<file path="config.mk">
export PLATFORM = asap7
export DESIGN_NAME = led_serial_rx_flat
export DESIGN_NICKNAME = d
export VERILOG_FILES = /design/src/rtl/led_serial_rx_pkg.sv /design/src/rtl/led_serial_rx_if.sv /design/src/rtl/led_serial_rx_sync_edge.sv /design/src/rtl/led_serial_rx.sv /design/src/flat_wrapper.sv
export SDC_FILE = /design/constraint.sdc
export NUM_CORES = 1
export LEC_CHECK = 0
export ABC_CLOCK_PERIOD_IN_PS = 190
export BUFFER_PORTS_ARGS = -buffer_cell BUFx2_ASAP7_75t_R
export CAP_MARGIN = 40
export CORE_AREA = 1 1 9.5 9.7
export CORNER = BC
export DETAILED_ROUTE_END_ITERATION = 10
export DIE_AREA = 0 0 10.5 10.7
export PLACE_DENSITY = 0.74
export SLEW_MARGIN = 20
export SYNTH_ARGS = -nofsm -noshare
export SYNTH_HDL_FRONTEND = slang
export SYNTH_SLANG_ARGS = --single-unit
</file>
<file path="constraint.sdc">
# times in ps, capacitances in fF
create_clock -name clk -period 190 [get_ports clk]
set_input_delay 9.5 -clock clk [delete_from_list [all_inputs] [get_ports clk]]
set_output_delay 9.5 -clock clk [all_outputs]
set_load 5 [all_outputs]
</file>
<file path="src/rtl/led_serial_rx_pkg.sv">
// Shared constants and FSM encoding for the LED serial receiver.
package led_serial_rx_pkg;

  localparam int DEF_WIDTH       = 16;
  localparam int DEF_SYNC_STAGES = 2;

  // IDLE: nothing shifted, SHIFT: partial frame, FULL: exactly one frame,
  // OVER: more rises than a frame holds.
  typedef enum logic [1:0] {
    ST_IDLE  = 2'd0,
    ST_SHIFT = 2'd1,
    ST_FULL  = 2'd2,
    ST_OVER  = 2'd3
  } rx_state_e;

endpackage

</file>
<file path="src/rtl/led_serial_rx_if.sv">
// Bundle of the serial LED link plus the receiver's frame outputs.
interface led_serial_rx_if
  import led_serial_rx_pkg::*;
#(
  parameter int WIDTH = DEF_WIDTH
);
  logic                         led_clk;
  logic                         led_do;
  logic                         led_clr;
  logic                         led_pen;
  logic [WIDTH-1:0]             data_out;
  logic                         data_valid;
  logic                         frame_err;
  logic [$clog2(WIDTH+1)-1:0]   bit_cnt;

  // Transmitter side: drives the serial link, observes the receiver.
  modport master (
    output led_clk, led_do, led_clr, led_pen,
    input  data_out, data_valid, frame_err, bit_cnt
  );

  // Receiver side.
  modport slave (
    input  led_clk, led_do, led_clr, led_pen,
    output data_out, data_valid, frame_err, bit_cnt
  );
endinterface

</file>
<file path="src/rtl/led_serial_rx_sync_edge.sv">
// Multi-flop synchronizer with a registered rising-edge detector.
// The rise output is suppressed until the chain and the history flop hold
// real post-reset samples, so a level that was already high during reset
// never looks like a fresh edge after release.
module sync_edge
  import led_serial_rx_pkg::*;
#(
  parameter int STAGES = DEF_SYNC_STAGES
) (
  input  logic clk,
  input  logic reset,
  input  logic d_i,
  output logic sync_o,
  output logic rise_o
);

  logic [STAGES-1:0] sync_q;
  logic [STAGES:0]   fill_q;
  logic              prev_q;
  logic              rise_q;

  // Synchronizer chain, edge history and registered rise pulse.
  always_ff @(posedge clk or posedge reset) begin
    if (reset) begin
      sync_q <= '0;
      fill_q <= '0;
      prev_q <= 1'b0;
      rise_q <= 1'b0;
    end else begin
      sync_q <= {sync_q[STAGES-2:0], d_i};
      fill_q <= {fill_q[STAGES-1:0], 1'b1};
      prev_q <= sync_q[STAGES-1];
      rise_q <= sync_q[STAGES-1] & ~prev_q & fill_q[STAGES];
    end
  end

  assign sync_o = sync_q[STAGES-1];
  assign rise_o = rise_q;

endmodule

</file>
<file path="src/rtl/led_serial_rx.sv">
// Receiver for a clocked serial LED frame (shift clock, data, clear, latch).
// All link signals are resynchronized into clk; a frame is accepted only
// when the latch strobe arrives after exactly WIDTH shift clocks.
module led_serial_rx
  import led_serial_rx_pkg::*;
#(
  parameter int WIDTH       = DEF_WIDTH,
  parameter int SYNC_STAGES = DEF_SYNC_STAGES
) (
  input  logic            clk,
  input  logic            reset,
  led_serial_rx_if.slave  bus
);

  localparam int CNT_W = $clog2(WIDTH + 1);
  localparam logic [CNT_W-1:0] CNT_FULL = CNT_W'(WIDTH);

  logic clk_rise_s, pen_rise_s, do_s, clr_n_s;

  sync_edge #(.STAGES(SYNC_STAGES)) u_sync_clk (
    .clk(clk), .reset(reset), .d_i(bus.led_clk), .sync_o(), .rise_o(clk_rise_s)
  );
  sync_edge #(.STAGES(SYNC_STAGES)) u_sync_pen (
    .clk(clk), .reset(reset), .d_i(bus.led_pen), .sync_o(), .rise_o(pen_rise_s)
  );
  sync_edge #(.STAGES(SYNC_STAGES)) u_sync_do (
    .clk(clk), .reset(reset), .d_i(bus.led_do), .sync_o(do_s), .rise_o()
  );
  sync_edge #(.STAGES(SYNC_STAGES)) u_sync_clr (
    .clk(clk), .reset(reset), .d_i(bus.led_clr), .sync_o(clr_n_s), .rise_o()
  );

  rx_state_e        state_q, state_d;
  logic [WIDTH-1:0] shift_q, shift_d;
  logic [WIDTH-1:0] data_q,  data_d;
  logic [CNT_W-1:0] cnt_q,   cnt_d;
  logic             over_q,  over_d;
  logic             dv_q,    dv_d;
  logic             fe_q,    fe_d;

  // State, shift register, frame output and pulse registers.
  always_ff @(posedge clk or posedge reset) begin
    if (reset) begin
      state_q <= ST_IDLE;
      shift_q <= '0;
      data_q  <= '0;
      cnt_q   <= '0;
      over_q  <= 1'b0;
      dv_q    <= 1'b0;
      fe_q    <= 1'b0;
    end else begin
      state_q <= state_d;
      shift_q <= shift_d;
      data_q  <= data_d;
      cnt_q   <= cnt_d;
      over_q  <= over_d;
      dv_q    <= dv_d;
      fe_q    <= fe_d;
    end
  end

  // Next state: clear wins; otherwise apply the shift first, then judge the
  // latch strobe against the post-shift state and count.
  always_comb begin
    state_d = state_q;
    shift_d = shift_q;
    data_d  = data_q;
    cnt_d   = cnt_q;
    over_d  = over_q;
    dv_d    = 1'b0;
    fe_d    = 1'b0;
    if (!clr_n_s) begin
      state_d = ST_IDLE;
      shift_d = '0;
      cnt_d   = '0;
      over_d  = 1'b0;
    end else begin
      if (clk_rise_s) begin
        shift_d = {shift_q[WIDTH-2:0], do_s};
        case (state_q)
          ST_IDLE, ST_SHIFT: begin
            cnt_d = cnt_q + {{(CNT_W-1){1'b0}}, 1'b1};
            if (cnt_d == CNT_FULL) begin
              state_d = ST_FULL;
            end else begin
              state_d = ST_SHIFT;
            end
          end
          ST_FULL, ST_OVER: begin
            state_d = ST_OVER;
            over_d  = 1'b1;
          end
          default: begin
            state_d = ST_IDLE;
          end
        endcase
      end else begin
        shift_d = shift_q;
      end
      if (pen_rise_s) begin
        if ((state_d == ST_FULL) && !over_d) begin
          data_d = shift_d;
          dv_d   = 1'b1;
        end else begin
          fe_d   = 1'b1;
        end
        state_d = ST_IDLE;
        cnt_d   = '0;
        over_d  = 1'b0;
      end else begin
        data_d = data_q;
      end
    end
  end

  assign bus.data_out   = data_q;
  assign bus.data_valid = dv_q;
  assign bus.frame_err  = fe_q;
  assign bus.bit_cnt    = cnt_q;

endmodule

</file>
<file path="src/flat_wrapper.sv">
// flat-port wrapper written by rule: the top's interface ports become plain ports
module led_serial_rx_flat import led_serial_rx_pkg::*;
#(
  parameter int WIDTH       = DEF_WIDTH,
  parameter int SYNC_STAGES = DEF_SYNC_STAGES
)
  (clk, reset, bus_led_clk, bus_led_do, bus_led_clr, bus_led_pen, bus_data_out, bus_data_valid, bus_frame_err, bus_bit_cnt);
  led_serial_rx_if #(.WIDTH(WIDTH)) bus_i ();
  input  logic clk;
  input  logic reset;
  input wire logic [$bits(bus_i.led_clk)-1:0] bus_led_clk;
  input wire logic [$bits(bus_i.led_do)-1:0] bus_led_do;
  input wire logic [$bits(bus_i.led_clr)-1:0] bus_led_clr;
  input wire logic [$bits(bus_i.led_pen)-1:0] bus_led_pen;
  output wire logic [$bits(bus_i.data_out)-1:0] bus_data_out;
  output wire logic [$bits(bus_i.data_valid)-1:0] bus_data_valid;
  output wire logic [$bits(bus_i.frame_err)-1:0] bus_frame_err;
  output wire logic [$bits(bus_i.bit_cnt)-1:0] bus_bit_cnt;
  assign bus_i.led_clk = bus_led_clk;
  assign bus_i.led_do = bus_led_do;
  assign bus_i.led_clr = bus_led_clr;
  assign bus_i.led_pen = bus_led_pen;
  assign bus_data_out = bus_i.data_out;
  assign bus_data_valid = bus_i.data_valid;
  assign bus_frame_err = bus_i.frame_err;
  assign bus_bit_cnt = bus_i.bit_cnt;
  led_serial_rx #(.WIDTH(WIDTH), .SYNC_STAGES(SYNC_STAGES)) u_core (.clk(clk), .reset(reset), .bus(bus_i));
endmodule
</file>
==> results of run 1 <==
==> area by class of cell <==
type | instances | area share [%]
clock buffers | 15 | 3.514
tie cells | 58 | 5.714
multi-input cells | 108 | 23.88
repair buffers | 56 | 10.08
well taps | 62 | 4.072
flip-flops and latches | 57 | 48.67
clock inverters | 1 | 0.1642
inverters | 39 | 3.908
==> how the worst min path moves through the flow <==
stage                      from                           to  slack [ps]  cells after the start
detailed placement  bus_led_clr  u_core.u_sync_clr.sync_q[0]          11                      1
finish                    reset       u_core.bus.data_out[4]           9                      6
floorplan           bus_led_clk  u_core.u_sync_clk.sync_q[0]        -0.5                      0
global route        bus_led_pen  u_core.u_sync_pen.sync_q[0]           7                      5
CTS                       reset       u_core.bus.data_out[4]           2                      3
global placement    bus_led_clk  u_core.u_sync_clk.sync_q[0]          11                      1
==> metrics by stage <==
step / util, % / setup slack, ps / cell area [um2] / hold WS, ps
global route: 62.97 / 1.282 / 44.40 / 6.984
CTS: 62.16 / 4.198 / 43.83 / 2.031
global placement: 58.19 / 10.99 / 41.03 / 10.54
floorplan: - / 1.156 / 37.53 / -0.4718
finish: 62.97 / 5.917 / 44.40 / 9.200
detailed placement: 58.19 / 9.053 / 41.03 / 10.61
==> layer usage <==
| layer | vias up | routed length (um) | global-route usage [%] |
|---|---|---|---|
| M1 | 841 | - | - |
| M2 | 1191 | 196 | 13.17 |
| M7 | - | 0 | 0 |
| M4 | 22 | 57 | 2.488 |
| M6 | 0 | 0 | 0 |
| M3 | 122 | 264 | 12.68 |
| M5 | 0 | 17 | 2.562 |
==> critical path, cell delays in order, from the launching register on <==
cell and delay (ps):
DFFASRHQNx1_ASAP7_75t_R 49, INVx2_ASAP7_75t_R 12, AND5x2_ASAP7_75t_R 30, AO32x1_ASAP7_75t_R 27, BUFx4f_ASAP7_75t_R 25, AND3x1_ASAP7_75t_R 24, AOI21x1_ASAP7_75t_R 7
==> state kept, by name, summed over array words and instances, names as in the netlist <==
register	flops
u_core.u_sync_clk.fill_q	3
u_core.u_sync_pen.rise_o	1
u_core.bus.bit_cnt	5
u_core.u_sync_pen.prev_q	1
u_core.bus.data_valid	1
u_core.u_sync_do.sync_q	2
u_core.state_q	2
u_core.over_q	1
u_core.u_sync_clk.rise_o	1
u_core.u_sync_pen.sync_q	2
u_core.u_sync_clr.sync_q	2
u_core.u_sync_clk.prev_q	1
u_core.u_sync_clk.sync_q	2
u_core.bus.data_out	16
u_core.shift_q	16
u_core.bus.frame_err	1
==> synth_stat cells (all sizes together) <==
| cell | n |
|---|---|
| AO32 | 1 |
| OA211 | 1 |
| AO21 | 17 |
| OR3 | 2 |
| AND5 | 2 |
| OR2 | 1 |
| AOI211 | 1 |
| OA21 | 1 |
| AND3 | 23 |
| OAI21 | 1 |
| DFFASRHQN | 57 |
| AND2 | 19 |
| BUF | 10 |
| AOI21 | 16 |
| INV | 39 |
| XNOR2 | 2 |
| TIEHI | 1 |
| NOR2 | 17 |
| NAND2 | 4 |
==> power groups by stage <==
stage	registers (mW)	clock network [mW]	logic (mW)
CTS	0.301	0.346	0.0771
global placement	0.309	0	0.0692
floorplan	0.309	0	0.0618
finish	0.301	0.342	0.0818
detailed placement	0.310	0	0.0700
global route	0.301	0.362	0.0860
==> kinds of logic after synthesis <==
kind of cell,share of synthesized area [%]
xor+xnor,0.9155
buf+inv,7.948
other cells,0.1248
compound gates,11.36
simple gates,17.98
flops,61.67
==> repair_timing <==
action / CTS / global route
gates resized for setup: 0 / 1
hold buffers: 16 / 3
endpoints found under the hold margin: 4 / 8
setup endpoints to repair: 0 / 8
==> impl_metrics.yaml, run 1 <==
setup_path:
  timing.critical_path.to: "u_core.bus.data_out[2]"
  criticalPathCategory: "flip-flop to flip-flop"
  critical_path.reg2reg.startpoint: "u_core.bus.bit_cnt[0]"
  required_time_at_the_endpoint_of_the_critical_path_ps: 227
  rr_endpoint: "u_core.bus.data_out[2]"
  r2r_setup_slack_ps: 6
  cp.arrival_ps: 221
  critical_path_startpoint: "u_core.bus.bit_cnt[0]"
  critPathLaunchType: "flip-flop"
  cp_max_fo: 17
  worst_r2r_path_depth: 6
  setup.worst_path.end_class: "flip-flop"
synthesis:
  synth_top_area_cell: "DFFASRHQNx1_ASAP7_75t_R"
  synthesis.area_per_instance_um2: 0.1630
  synth_area_um2: 35.04
  yosys_warnings: 1
  seq_area_frac_synth_pct: 61.67
  ys_ff_latch: 57
  synth_top_area_share_pct: 61.67
  cell_types_occupying_the_most_area_after_synthesis: "DFFASRHQNx1_ASAP7_75t_R, AND3x1_ASAP7_75t_R, AOI21x1_ASAP7_75t_R, AND2x2_ASAP7_75t_R, INVx1_ASAP7_75t_R"
  ys_types: 27
  synth_cells: 215
detailed_routing:
  vias_per_cell: 5.495
  routedWlPerCell_um: 1.354
  drt_iter0_drcs: 41
  drt_drc_violations_left: 0
  drtPass1Iterations: 3
  finalWirelength_um: 536
  number_of_antenna_violating_nets_in_the_routed_design: 0
  vias_after_detailed_routing: 2176
final_layout:
  fillerInstances: 392
  layout.cells.most_common_list: "BUFx2_ASAP7_75t_R, TIEHIx1_ASAP7_75t_R, DFFASRHQNx1_ASAP7_75t_R, INVx1_ASAP7_75t_R, AND3x1_ASAP7_75t_R"
  nNetsFinal: 335
  final_cells: 396
  regArea_um2: 21.61
  syn2layout_area_growth_pct: 26.72
  antenna-diode-count: 0
  layout-drive-gt1-share_pct: 30.24
  multi_input_area_um2: 10.60
die:
  io_pins: 29
  design.die.area_um2: 112.4
  effective_utilization_at_floorplan_pct: 49.69
  floorplan.die.height_um: 10.70
  placeableCoreArea_um2: 70.51
  fp.dieW_um: 10.50
  placementRows: 31
cts:
  clockBufferDepth: 2
  clkLatencyLatePin_ps: 43
  ctsRootBufferMaster: "BUFx2_ASAP7_75t_R"
  clkSlewWorstSetupHoldPaths_ps: 21
  htreeDepth: 3
  cts.sinks: 57
  cts-buffers-inserted: 9
  cts_tree: "built"
  postCtsSetupRepairBufs: 0
placement:
  routabilityCongestion: 0.5253
  place_hpwl_um: 351
  post-place-cells: 360
  io_buffer_count: 28
min_path:
  timing.hold.worst.class: "input port to asynchronous set/reset pin"
timing:
  fmaxAchievable_ghz: 5.432
  timing.setup.tns_ps: 0
  layout_min_cycle_time_ps: 184.1
  timing.final.setup_violations: 0
  hold_violations: 0
  rsz_0062_raised_after_global_routing: "no"
  period_share_pct: 96.89
  worst_clock_skew_ps: 3.676
  count_of_final_max_slew_check_failures: 0
  relSlewSlack_pct: 74.13
  transition_time_at_the_pin_with_the_least_slew_margin_ps: 82.79
pwr:
  p_seq_share_pct: 41.5
  share_clk_of_total_power_pct: 47.2
  power.static_leakage_nw: 19.14
  power.density_cell_area_nw_per_um2: 16330
  switching_share_pct: 29.34
  power.internal_mw: 0.5122
  power.net_switching_mw: 0.2127
  share_comb_of_total_power_pct: 11.3
  fin_total_pwr_mw: 0.7249
  max-vdd-ir-drop_v: 0.004331
global_routing:
  gr-usage-all-layers_pct: 6.289
  grt.overflow.total: 0
  number_of_global_route_vias_before_repair: 2077
  grt_first_pass_wirelength_um: 899
  maximum_number_of_pins_on_one_net_before_global_route_repair: 58
status:
  run_status: "finished, final reports clean"
job:
  max_cap_viol_count: 0
Note: power is estimated with default switching activity, not from simulation.
==> run 2: changes to the inputs <==
--- a/config.mk
+++ b/config.mk
@@ -5,14 +5,14 @@
 export SDC_FILE = /design/constraint.sdc
 export NUM_CORES = 1
 export LEC_CHECK = 0
-export ABC_CLOCK_PERIOD_IN_PS = 190
+export ABC_CLOCK_PERIOD_IN_PS = 170
 export BUFFER_PORTS_ARGS = -buffer_cell BUFx2_ASAP7_75t_R
 export CAP_MARGIN = 40
-export CORE_AREA = 1 1 9.5 9.7
+export CORE_AREA = 1 1 8.9 9.1
 export CORNER = BC
 export DETAILED_ROUTE_END_ITERATION = 10
-export DIE_AREA = 0 0 10.5 10.7
-export PLACE_DENSITY = 0.74
+export DIE_AREA = 0 0 9.9 10.1
+export PLACE_DENSITY = 0.8
 export SLEW_MARGIN = 20
 export SYNTH_ARGS = -nofsm -noshare
 export SYNTH_HDL_FRONTEND = slang
==> constraint.sdc (replaced) <==
# times in ps, capacitances in fF
create_clock -name clk -period 170 [get_ports clk]
set_input_delay 8.5 -clock clk [delete_from_list [all_inputs] [get_ports clk]]
set_output_delay 8.5 -clock clk [all_outputs]
set_load 5 [all_outputs]
==> run 2 against run 1 <==
Against the previous run: the flow now finishes with violations (negative setup slack); core utilization rose by 11 points; clock skew barely moved; critical path depth did not move; fmax rose by 4.5%; sequential cell count did not move; design area rose by 2.0%; sequential power rose by 12%; cell count rose by 1.5%; non-clock buffer count rose by 10; routed wire length rose by 7.8%; largest power group unchanged.
==> impl_metrics.yaml, run 2 (synthesis gave the netlist of run 1 again) <==
status:
  run_status: "complete, but fails checks"
  failed_checks: "negative setup slack"
final_layout:
  nNetsFinal: 345
  layout-drive-gt1-share_pct: 32.56
  fillerInstances: 312
  final_common_cell: "TIEHIx1_ASAP7_75t_R"
  regArea_um2: 21.61
  antenna-diode-count: 0
  final_design_area_no_fill_um2: 45.29
  syn2layout_area_growth_pct: 29.25
  multi_input_area_um2: 10.61
  layout.cells.most_common_list: "TIEHIx1_ASAP7_75t_R, DFFASRHQNx1_ASAP7_75t_R, BUFx2_ASAP7_75t_R, INVx1_ASAP7_75t_R, AND3x1_ASAP7_75t_R"
  final_cells: 402
pwr:
  power.static_leakage_nw: 20.91
  switching_share_pct: 30.49
  fin_total_pwr_mw: 0.8298
  power.internal_mw: 0.5767
  power.density_cell_area_nw_per_um2: 18320
  share_comb_of_total_power_pct: 10.9
  max-vdd-ir-drop_v: 0.005902
  power.net_switching_mw: 0.2530
  p_seq_share_pct: 40.5
  share_clk_of_total_power_pct: 48.6
detailed_routing:
  wl_m2_um: 210
  finalWirelength_um: 578
  vias_after_detailed_routing: 2239
  drt_iter0_drcs: 47
  vias_per_cell: 5.570
  routedWlPerCell_um: 1.438
  route.m4.wl_um: 63
  drtPass1Iterations: 4
  detailroute.wirelength.m3_um: 290
  drt_drc_violations_left: 0
  number_of_antenna_violating_nets_in_the_routed_design: 0
  top_signal_layer_used: "M5"
setup_path:
  criticalPathCategory: "flip-flop to flip-flop"
  critPathLaunchType: "flip-flop"
  crit_chain: "INVx1 -> AND5x2 -> AO32x2 -> NAND2x2 -> BUFx6f -> AOI21x1"
  cp_max_fo: 10
  setup.worst_path.end_class: "flip-flop"
  required_time_at_the_endpoint_of_the_critical_path_ps: 200
  cp.arrival_ps: 206
  highest_cell_delay_on_the_worst_timing_path_ps: 46
  crit_path_top_delay_cell: "DFFASRHQNx1_ASAP7_75t_R"
cts:
  cts-buffers-inserted: 9
  clockBufferDepth: 2
  htreeDepth: 3
  cts.sinks: 57
  cts_tree: "built"
  ctsRootBufferMaster: "BUFx2_ASAP7_75t_R"
  clkLatencyLatePin_ps: 44
  clkSlewWorstSetupHoldPaths_ps: 22
timing:
  rsz_0062_raised_after_global_routing: "yes"
  relSlewSlack_pct: 73.26
  transition_time_at_the_pin_with_the_least_slew_margin_ps: 85.57
  final_critical_path_setup_slack_ps: -6.153
  worst_clock_skew_ps: 3.666
  period_share_pct: 103.6
  timing.final.setup_violations: 19
  hold_violations: 0
  layout_min_cycle_time_ps: 176.2
  fmaxAchievable_ghz: 5.677
  timing.setup.tns_ps: -83.32
  count_of_final_max_slew_check_failures: 0
die:
  design.die.area_um2: 99.99
  io_pins: 29
  placeableCoreArea_um2: 61.31
  effective_utilization_at_floorplan_pct: 57.15
  floorplan.die.height_um: 10.10
  placementRows: 29
  fp.dieW_um: 9.900
global_routing:
  number_of_global_route_vias_before_repair: 2100
  gr-usage-all-layers_pct: 7.590
  grt.overflow.total: 0
  maximum_number_of_pins_on_one_net_before_global_route_repair: 58
  grt_first_pass_wirelength_um: 956
placement:
  routabilityCongestion: 0.5425
  io_buffer_count: 28
  place_ws_ps: -3.649
  post-place-cells: 365
  post_dp_cell_area_um2: 41.93
  place_hpwl_um: 385.3
job:
  max_cap_viol_count: 0
min_path:
  timing.hold.worst.class: "input port to flip-flop"
## run 2: changes by cell type in the layout (fill, tap and decap cells not counted)
cell	change
BUFx8_ASAP7_75t_R	-1
INVx3_ASAP7_75t_R	+1
BUFx6f_ASAP7_75t_R	+4
AO32x2_ASAP7_75t_R	+1
AO32x1_ASAP7_75t_R	-1
BUFx3_ASAP7_75t_R	+7
BUFx2_ASAP7_75t_R	-3
BUFx5_ASAP7_75t_R	+1
INVx4_ASAP7_75t_R	+1
BUFx12_ASAP7_75t_R	+1
BUFx16f_ASAP7_75t_R	-1
## run 2: power groups by stage
stage | combinational [mW] | clock, mW | sequential [mW]
detailed placement | 0.0802 | 0 | 0.346
global placement | 0.0791 | 0 | 0.346
floorplan | 0.0691 | 0 | 0.345
finish | 0.0908 | 0.403 | 0.336
global route | 0.0956 | 0.424 | 0.336
CTS | 0.0889 | 0.407 | 0.336
## run 2: path summary, 6_finish.rpt
kind	startpoint	end	slack (ps)	cells past startpoint
worst max-delay path	u_core.u_sync_clk.rise_o	u_core.bus.data_out[5]	-6	6
min in group asynchronous	reset	u_core.u_sync_pen.sync_q[0]	9	5
worst max register to register	u_core.u_sync_clk.rise_o	u_core.bus.data_out[5]	-6	6
max in group asynchronous	reset	u_core.bus.data_out[9]	132	5
worst min register to register	u_core.u_sync_clk.fill_q[1]	u_core.u_sync_clk.fill_q[2]	31	1
worst min-delay path	bus_led_clk	u_core.u_sync_clk.sync_q[0]	9	5
## run 2: what timing repair did
action                     in CTS  in global routing
hold buffers                   17                  1
setup endpoints to repair      19                 19
gates cloned                    0                  1
setup buffers                   0                  2
pin swaps                       0                  2
resized for setup               3                  2
hold endpoints to repair       61                 17
## run 2: area by class of cell
cell class / instances / area share (%)
clock inverter: 3 / 0.5151
timing repair buffer: 66 / 11.91
inverter: 39 / 3.831
multi-input combinational: 108 / 23.44
clock buffer: 13 / 3.252
sequential: 57 / 47.71
tap: 58 / 3.735
tie: 58 / 5.602
## run 2: metal layers
metal | GRT usage (%) | vias up
M7 | 0 | -
M6 | 0 | 0
M5 | 2.330 | 0
M4 | 3.569 | 20
M3 | 15.25 | 134
M2 | 16.27 | 1224
M1 | - | 861
## run 2: stage by stage
stage / utilization (%) / hold slack [ps]
2_1_floorplan: - / -1.472
5_1_grt: 73.86 / 5.024
6_report: 73.86 / 8.953
4_1_cts: 73.27 / 0.1342
3_3_place_gp: 68.39 / 9.548
3_5_place_dp: 68.39 / 9.693
## run 2: worst max-delay path, delay by kind of cell (launching register included)
kind	cells	cell delay (ps)
compound gates	2	41
flops	1	46
simple gates	2	39
buf+inv	2	32
==> run 3: changes to the inputs <==
--- a/config.mk
+++ b/config.mk
@@ -5,13 +5,15 @@
 export SDC_FILE = /design/constraint.sdc
 export NUM_CORES = 1
 export LEC_CHECK = 0
+export ABC_AREA = 1
 export ABC_CLOCK_PERIOD_IN_PS = 170
 export BUFFER_PORTS_ARGS = -buffer_cell BUFx2_ASAP7_75t_R
 export CAP_MARGIN = 40
-export CORE_AREA = 1 1 8.9 9.1
+export CORE_AREA = 1 1 9.3 9.5
 export CORNER = BC
 export DETAILED_ROUTE_END_ITERATION = 10
-export DIE_AREA = 0 0 9.9 10.1
+export DIE_AREA = 0 0 10.3 10.5
+export MAX_ROUTING_LAYER = M5
 export PLACE_DENSITY = 0.8
 export SLEW_MARGIN = 20
 export SYNTH_ARGS = -nofsm -noshare
==> run 3 against run 2 <==
Against the previous run: the run still ends with negative setup slack unresolved; die area is 8.2% higher; clock skew is 0.26 ps lower; cell count is 8.0% higher; hold slack worse by 7.2 ps; core utilization is 1.7 points lower; combinational power is 12% higher; sequential power hardly changed; largest power group unchanged; highest routed layer unchanged.
==> impl_metrics.yaml, run 3 <==
status:
  run_status: "complete, but fails checks"
  failed_checks: "negative setup slack"
detailed_routing:
  number_of_antenna_violating_nets_in_the_routed_design: 0
  wl_m2_um: 228
  vias_after_detailed_routing: 2347
  detailroute.wirelength.m3_um: 291
  finalWirelength_um: 578
  drtPass1Iterations: 3
  drt_drc_violations_left: 0
  drt_iter0_drcs: 42
  top_signal_layer_used: "M5"
  routedWlPerCell_um: 1.332
  route.m4.wl_um: 40
  vias_per_cell: 5.408
die:
  io_pins: 29
  placementRows: 31
  floorplan.die.height_um: 10.50
  design.die.area_um2: 108.2
  fp.dieW_um: 10.30
  placeableCoreArea_um2: 69.15
  effective_utilization_at_floorplan_pct: 56.67
cts:
  cts_tree: "built"
  ctsRootBufferMaster: "BUFx2_ASAP7_75t_R"
  htreeDepth: 3
  clkLatencyLatePin_ps: 44
  cts-buffers-inserted: 9
  cts.sinks: 57
  clockBufferDepth: 2
  clkSlewWorstSetupHoldPaths_ps: 22
synthesis:
  synth_cells: 240
  ys_top_cells_by_count: "DFFASRHQNx1_ASAP7_75t_R, INVx1_ASAP7_75t_R, AND2x2_ASAP7_75t_R"
  synth_top_area_share_pct: 55.13
  synthesis.area_per_instance_um2: 0.1633
  ys_types: 26
  synth_top_area_cell: "DFFASRHQNx1_ASAP7_75t_R"
  yosys_warnings: 1
  top_ff_cell_synth: "DFFASRHQNx1_ASAP7_75t_R"
  seq_area_frac_synth_pct: 55.13
  synthMostInstantiatedCell: "DFFASRHQNx1_ASAP7_75t_R"
  cell_types_occupying_the_most_area_after_synthesis: "DFFASRHQNx1_ASAP7_75t_R, AND2x2_ASAP7_75t_R, NAND3x1_ASAP7_75t_R, OAI21x1_ASAP7_75t_R, NAND2x1_ASAP7_75t_R"
  synth_async_sr_flop_share_pct: 100.0
  synth_area_um2: 39.19
  ys_ff_latch: 57
pwr:
  power.density_cell_area_nw_per_um2: 17500
  power.static_leakage_nw: 24.46
  max-vdd-ir-drop_v: 0.004598
setup_path:
  r2r_setup_slack_ps: -9
  criticalPathCategory: "flip-flop to flip-flop"
  required_time_at_the_endpoint_of_the_critical_path_ps: 200
  setup.worst_path.end_class: "flip-flop"
  critical_path.reg2reg.startpoint: "u_core.bus.bit_cnt[1]"
  cp.arrival_ps: 210
  cp_max_fo: 10
  critical_path_startpoint: "u_core.bus.bit_cnt[1]"
  critPathLaunchType: "flip-flop"
timing:
  relSlewSlack_pct: 71.90
  timing.final.setup_violations: 18
  fmaxAchievable_ghz: 5.584
  count_of_final_max_slew_check_failures: 0
  layout_min_cycle_time_ps: 179.1
  final_critical_path_setup_slack_ps: -9.084
  period_share_pct: 105.3
  worst_clock_skew_ps: 3.401
  rsz_0062_raised_after_global_routing: "yes"
  hold_violations: 0
  transition_time_at_the_pin_with_the_least_slew_margin_ps: 89.93
min_path:
  timing.hold.worst.class: "input port to asynchronous set/reset pin"
final_layout:
  antenna-diode-count: 0
  fillerInstances: 345
  layout.core_utilization_pct: 72.19
  layout-drive-gt1-share_pct: 34.41
  final_design_area_no_fill_um2: 49.92
  nNetsFinal: 373
  layout.cells.most_common_list: "TIEHIx1_ASAP7_75t_R, DFFASRHQNx1_ASAP7_75t_R, BUFx2_ASAP7_75t_R, INVx1_ASAP7_75t_R, AND2x2_ASAP7_75t_R"
  final_common_cell: "TIEHIx1_ASAP7_75t_R"
  syn2layout_area_growth_pct: 27.38
global_routing:
  number_of_global_route_vias_before_repair: 2288
  grt_first_pass_wirelength_mm: 1.004
  maximum_number_of_pins_on_one_net_before_global_route_repair: 58
  gr-usage-all-layers_pct: 9.531
  grt.overflow.total: 0
placement:
  place_ws_ps: -7.335
  post_dp_cell_area_um2: 46.25
  place_hpwl_um: 400.8
  routabilityCongestion: 0.5429
  io_buffer_count: 28
job:
  max_cap_viol_count: 0
==> run 3: cell count changes in the layout (fill, tap and decap cells not counted), moves of 3 or more <==
| cell | change |
|---|---|
| AND2x2_ASAP7_75t_R | +13 |
| AND3x1_ASAP7_75t_R | -20 |
| AO21x1_ASAP7_75t_R | -14 |
| BUFx6f_ASAP7_75t_R | +3 |
| INVx1_ASAP7_75t_R | +3 |
| NAND2x1_ASAP7_75t_R | +18 |
| NAND3x1_ASAP7_75t_R | +16 |
| NOR2x1_ASAP7_75t_R | -7 |
| NOR2x2_ASAP7_75t_R | +3 |
| OAI21x1_ASAP7_75t_R | +18 |
==> run 3: stage by stage <==
| step | std cells | power, mW | hold WS (ps) | setup TNS [ps] |
|---|---|---|---|---|
| 3_3_place_gp | 396 | 0.4352 | 9.563 | -37.83 |
| 2_1_floorplan | 297 | 0.4232 | -1.472 | -206.3 |
| 3_5_place_dp | 396 | 0.4361 | 9.634 | -83.93 |
| 6_report | 434 | 0.8737 | 1.746 | -127.7 |
| 4_1_cts | 433 | 0.8779 | 7.405 | -130.8 |
| 5_1_grt | 434 | 0.9027 | 6.474 | -268.3 |
==> run 3: final cells by class <==
class	instances	area, um2	area share, %
timing repair buffer	67	5.599	11.21
tap	62	1.808	3.621
inverter	43	1.968	3.943
sequential	57	21.61	43.28
multi-input combinational	131	14.51	29.06
clock buffer	16	1.895	3.797
tie	58	2.537	5.082
==> run 3: metal layers <==
layer | track usage (%) | vias to the layer above
M7 | - | -
M2 | 15.53 | 1291
M1 | - | 934
M3 | 14.89 | 102
M6 | - | 0
M4 | 2.168 | 20
M5 | 3.354 | 0
==> run 3: worst paths after layout <==
check | to | cells past startpoint
hold reg to reg | u_core.u_sync_clk.fill_q[2] | 1
setup / recovery | u_core.bus.data_out[2] | 8
min in group clk | u_core.u_sync_do.sync_q[0] | 5
setup reg to reg | u_core.bus.data_out[2] | 8
hold / removal | u_core.shift_q[4] | 5
max in group asynchronous | u_core.bus.data_out[9] | 5
==> run 3: kinds of logic after synthesis <==
| kind of cell | after synthesis | synth area share, % |
|---|---|---|
| compound gates | 42 | 12.20 |
| buf+inv | 51 | 7.738 |
| flops | 57 | 55.13 |
| other cells | 1 | 0.1116 |
| simple gates | 89 | 24.81 |
==> run 3: worst max-delay path, cell delays in order, from the launching register on <==
cell and delay [ps]:
DFFASRHQNx1_ASAP7_75t_R 52, NOR2x2_ASAP7_75t_R 17, NAND3x2_ASAP7_75t_R 12, OAI21x1_ASAP7_75t_R 23
INVx3_ASAP7_75t_R 9, NOR2x2_ASAP7_75t_R 11, BUFx6f_ASAP7_75t_R 20, NAND3x1_ASAP7_75t_R 9
NAND2x1_ASAP7_75t_R 9
==> run 3: report_power, final <==
group / switching (mW) / leakage, nW / internal, mW
sequential: 0.00890 / 6.00 / 0.327
combinational: 0.0627 / 17.0 / 0.0392
clock: 0.175 / 1.50 / 0.261
total: 0.247 / 24.5 / 0.627
==> run 3: repair_timing <==
item	4_1_cts	5_1_grt
setup buffers	2	1
hold buffers	18	0
endpoints found under the hold margin	61	0
cloned	1	0
setup endpoints to repair	17	18
gates resized for setup	3	1
pin swaps	4	5
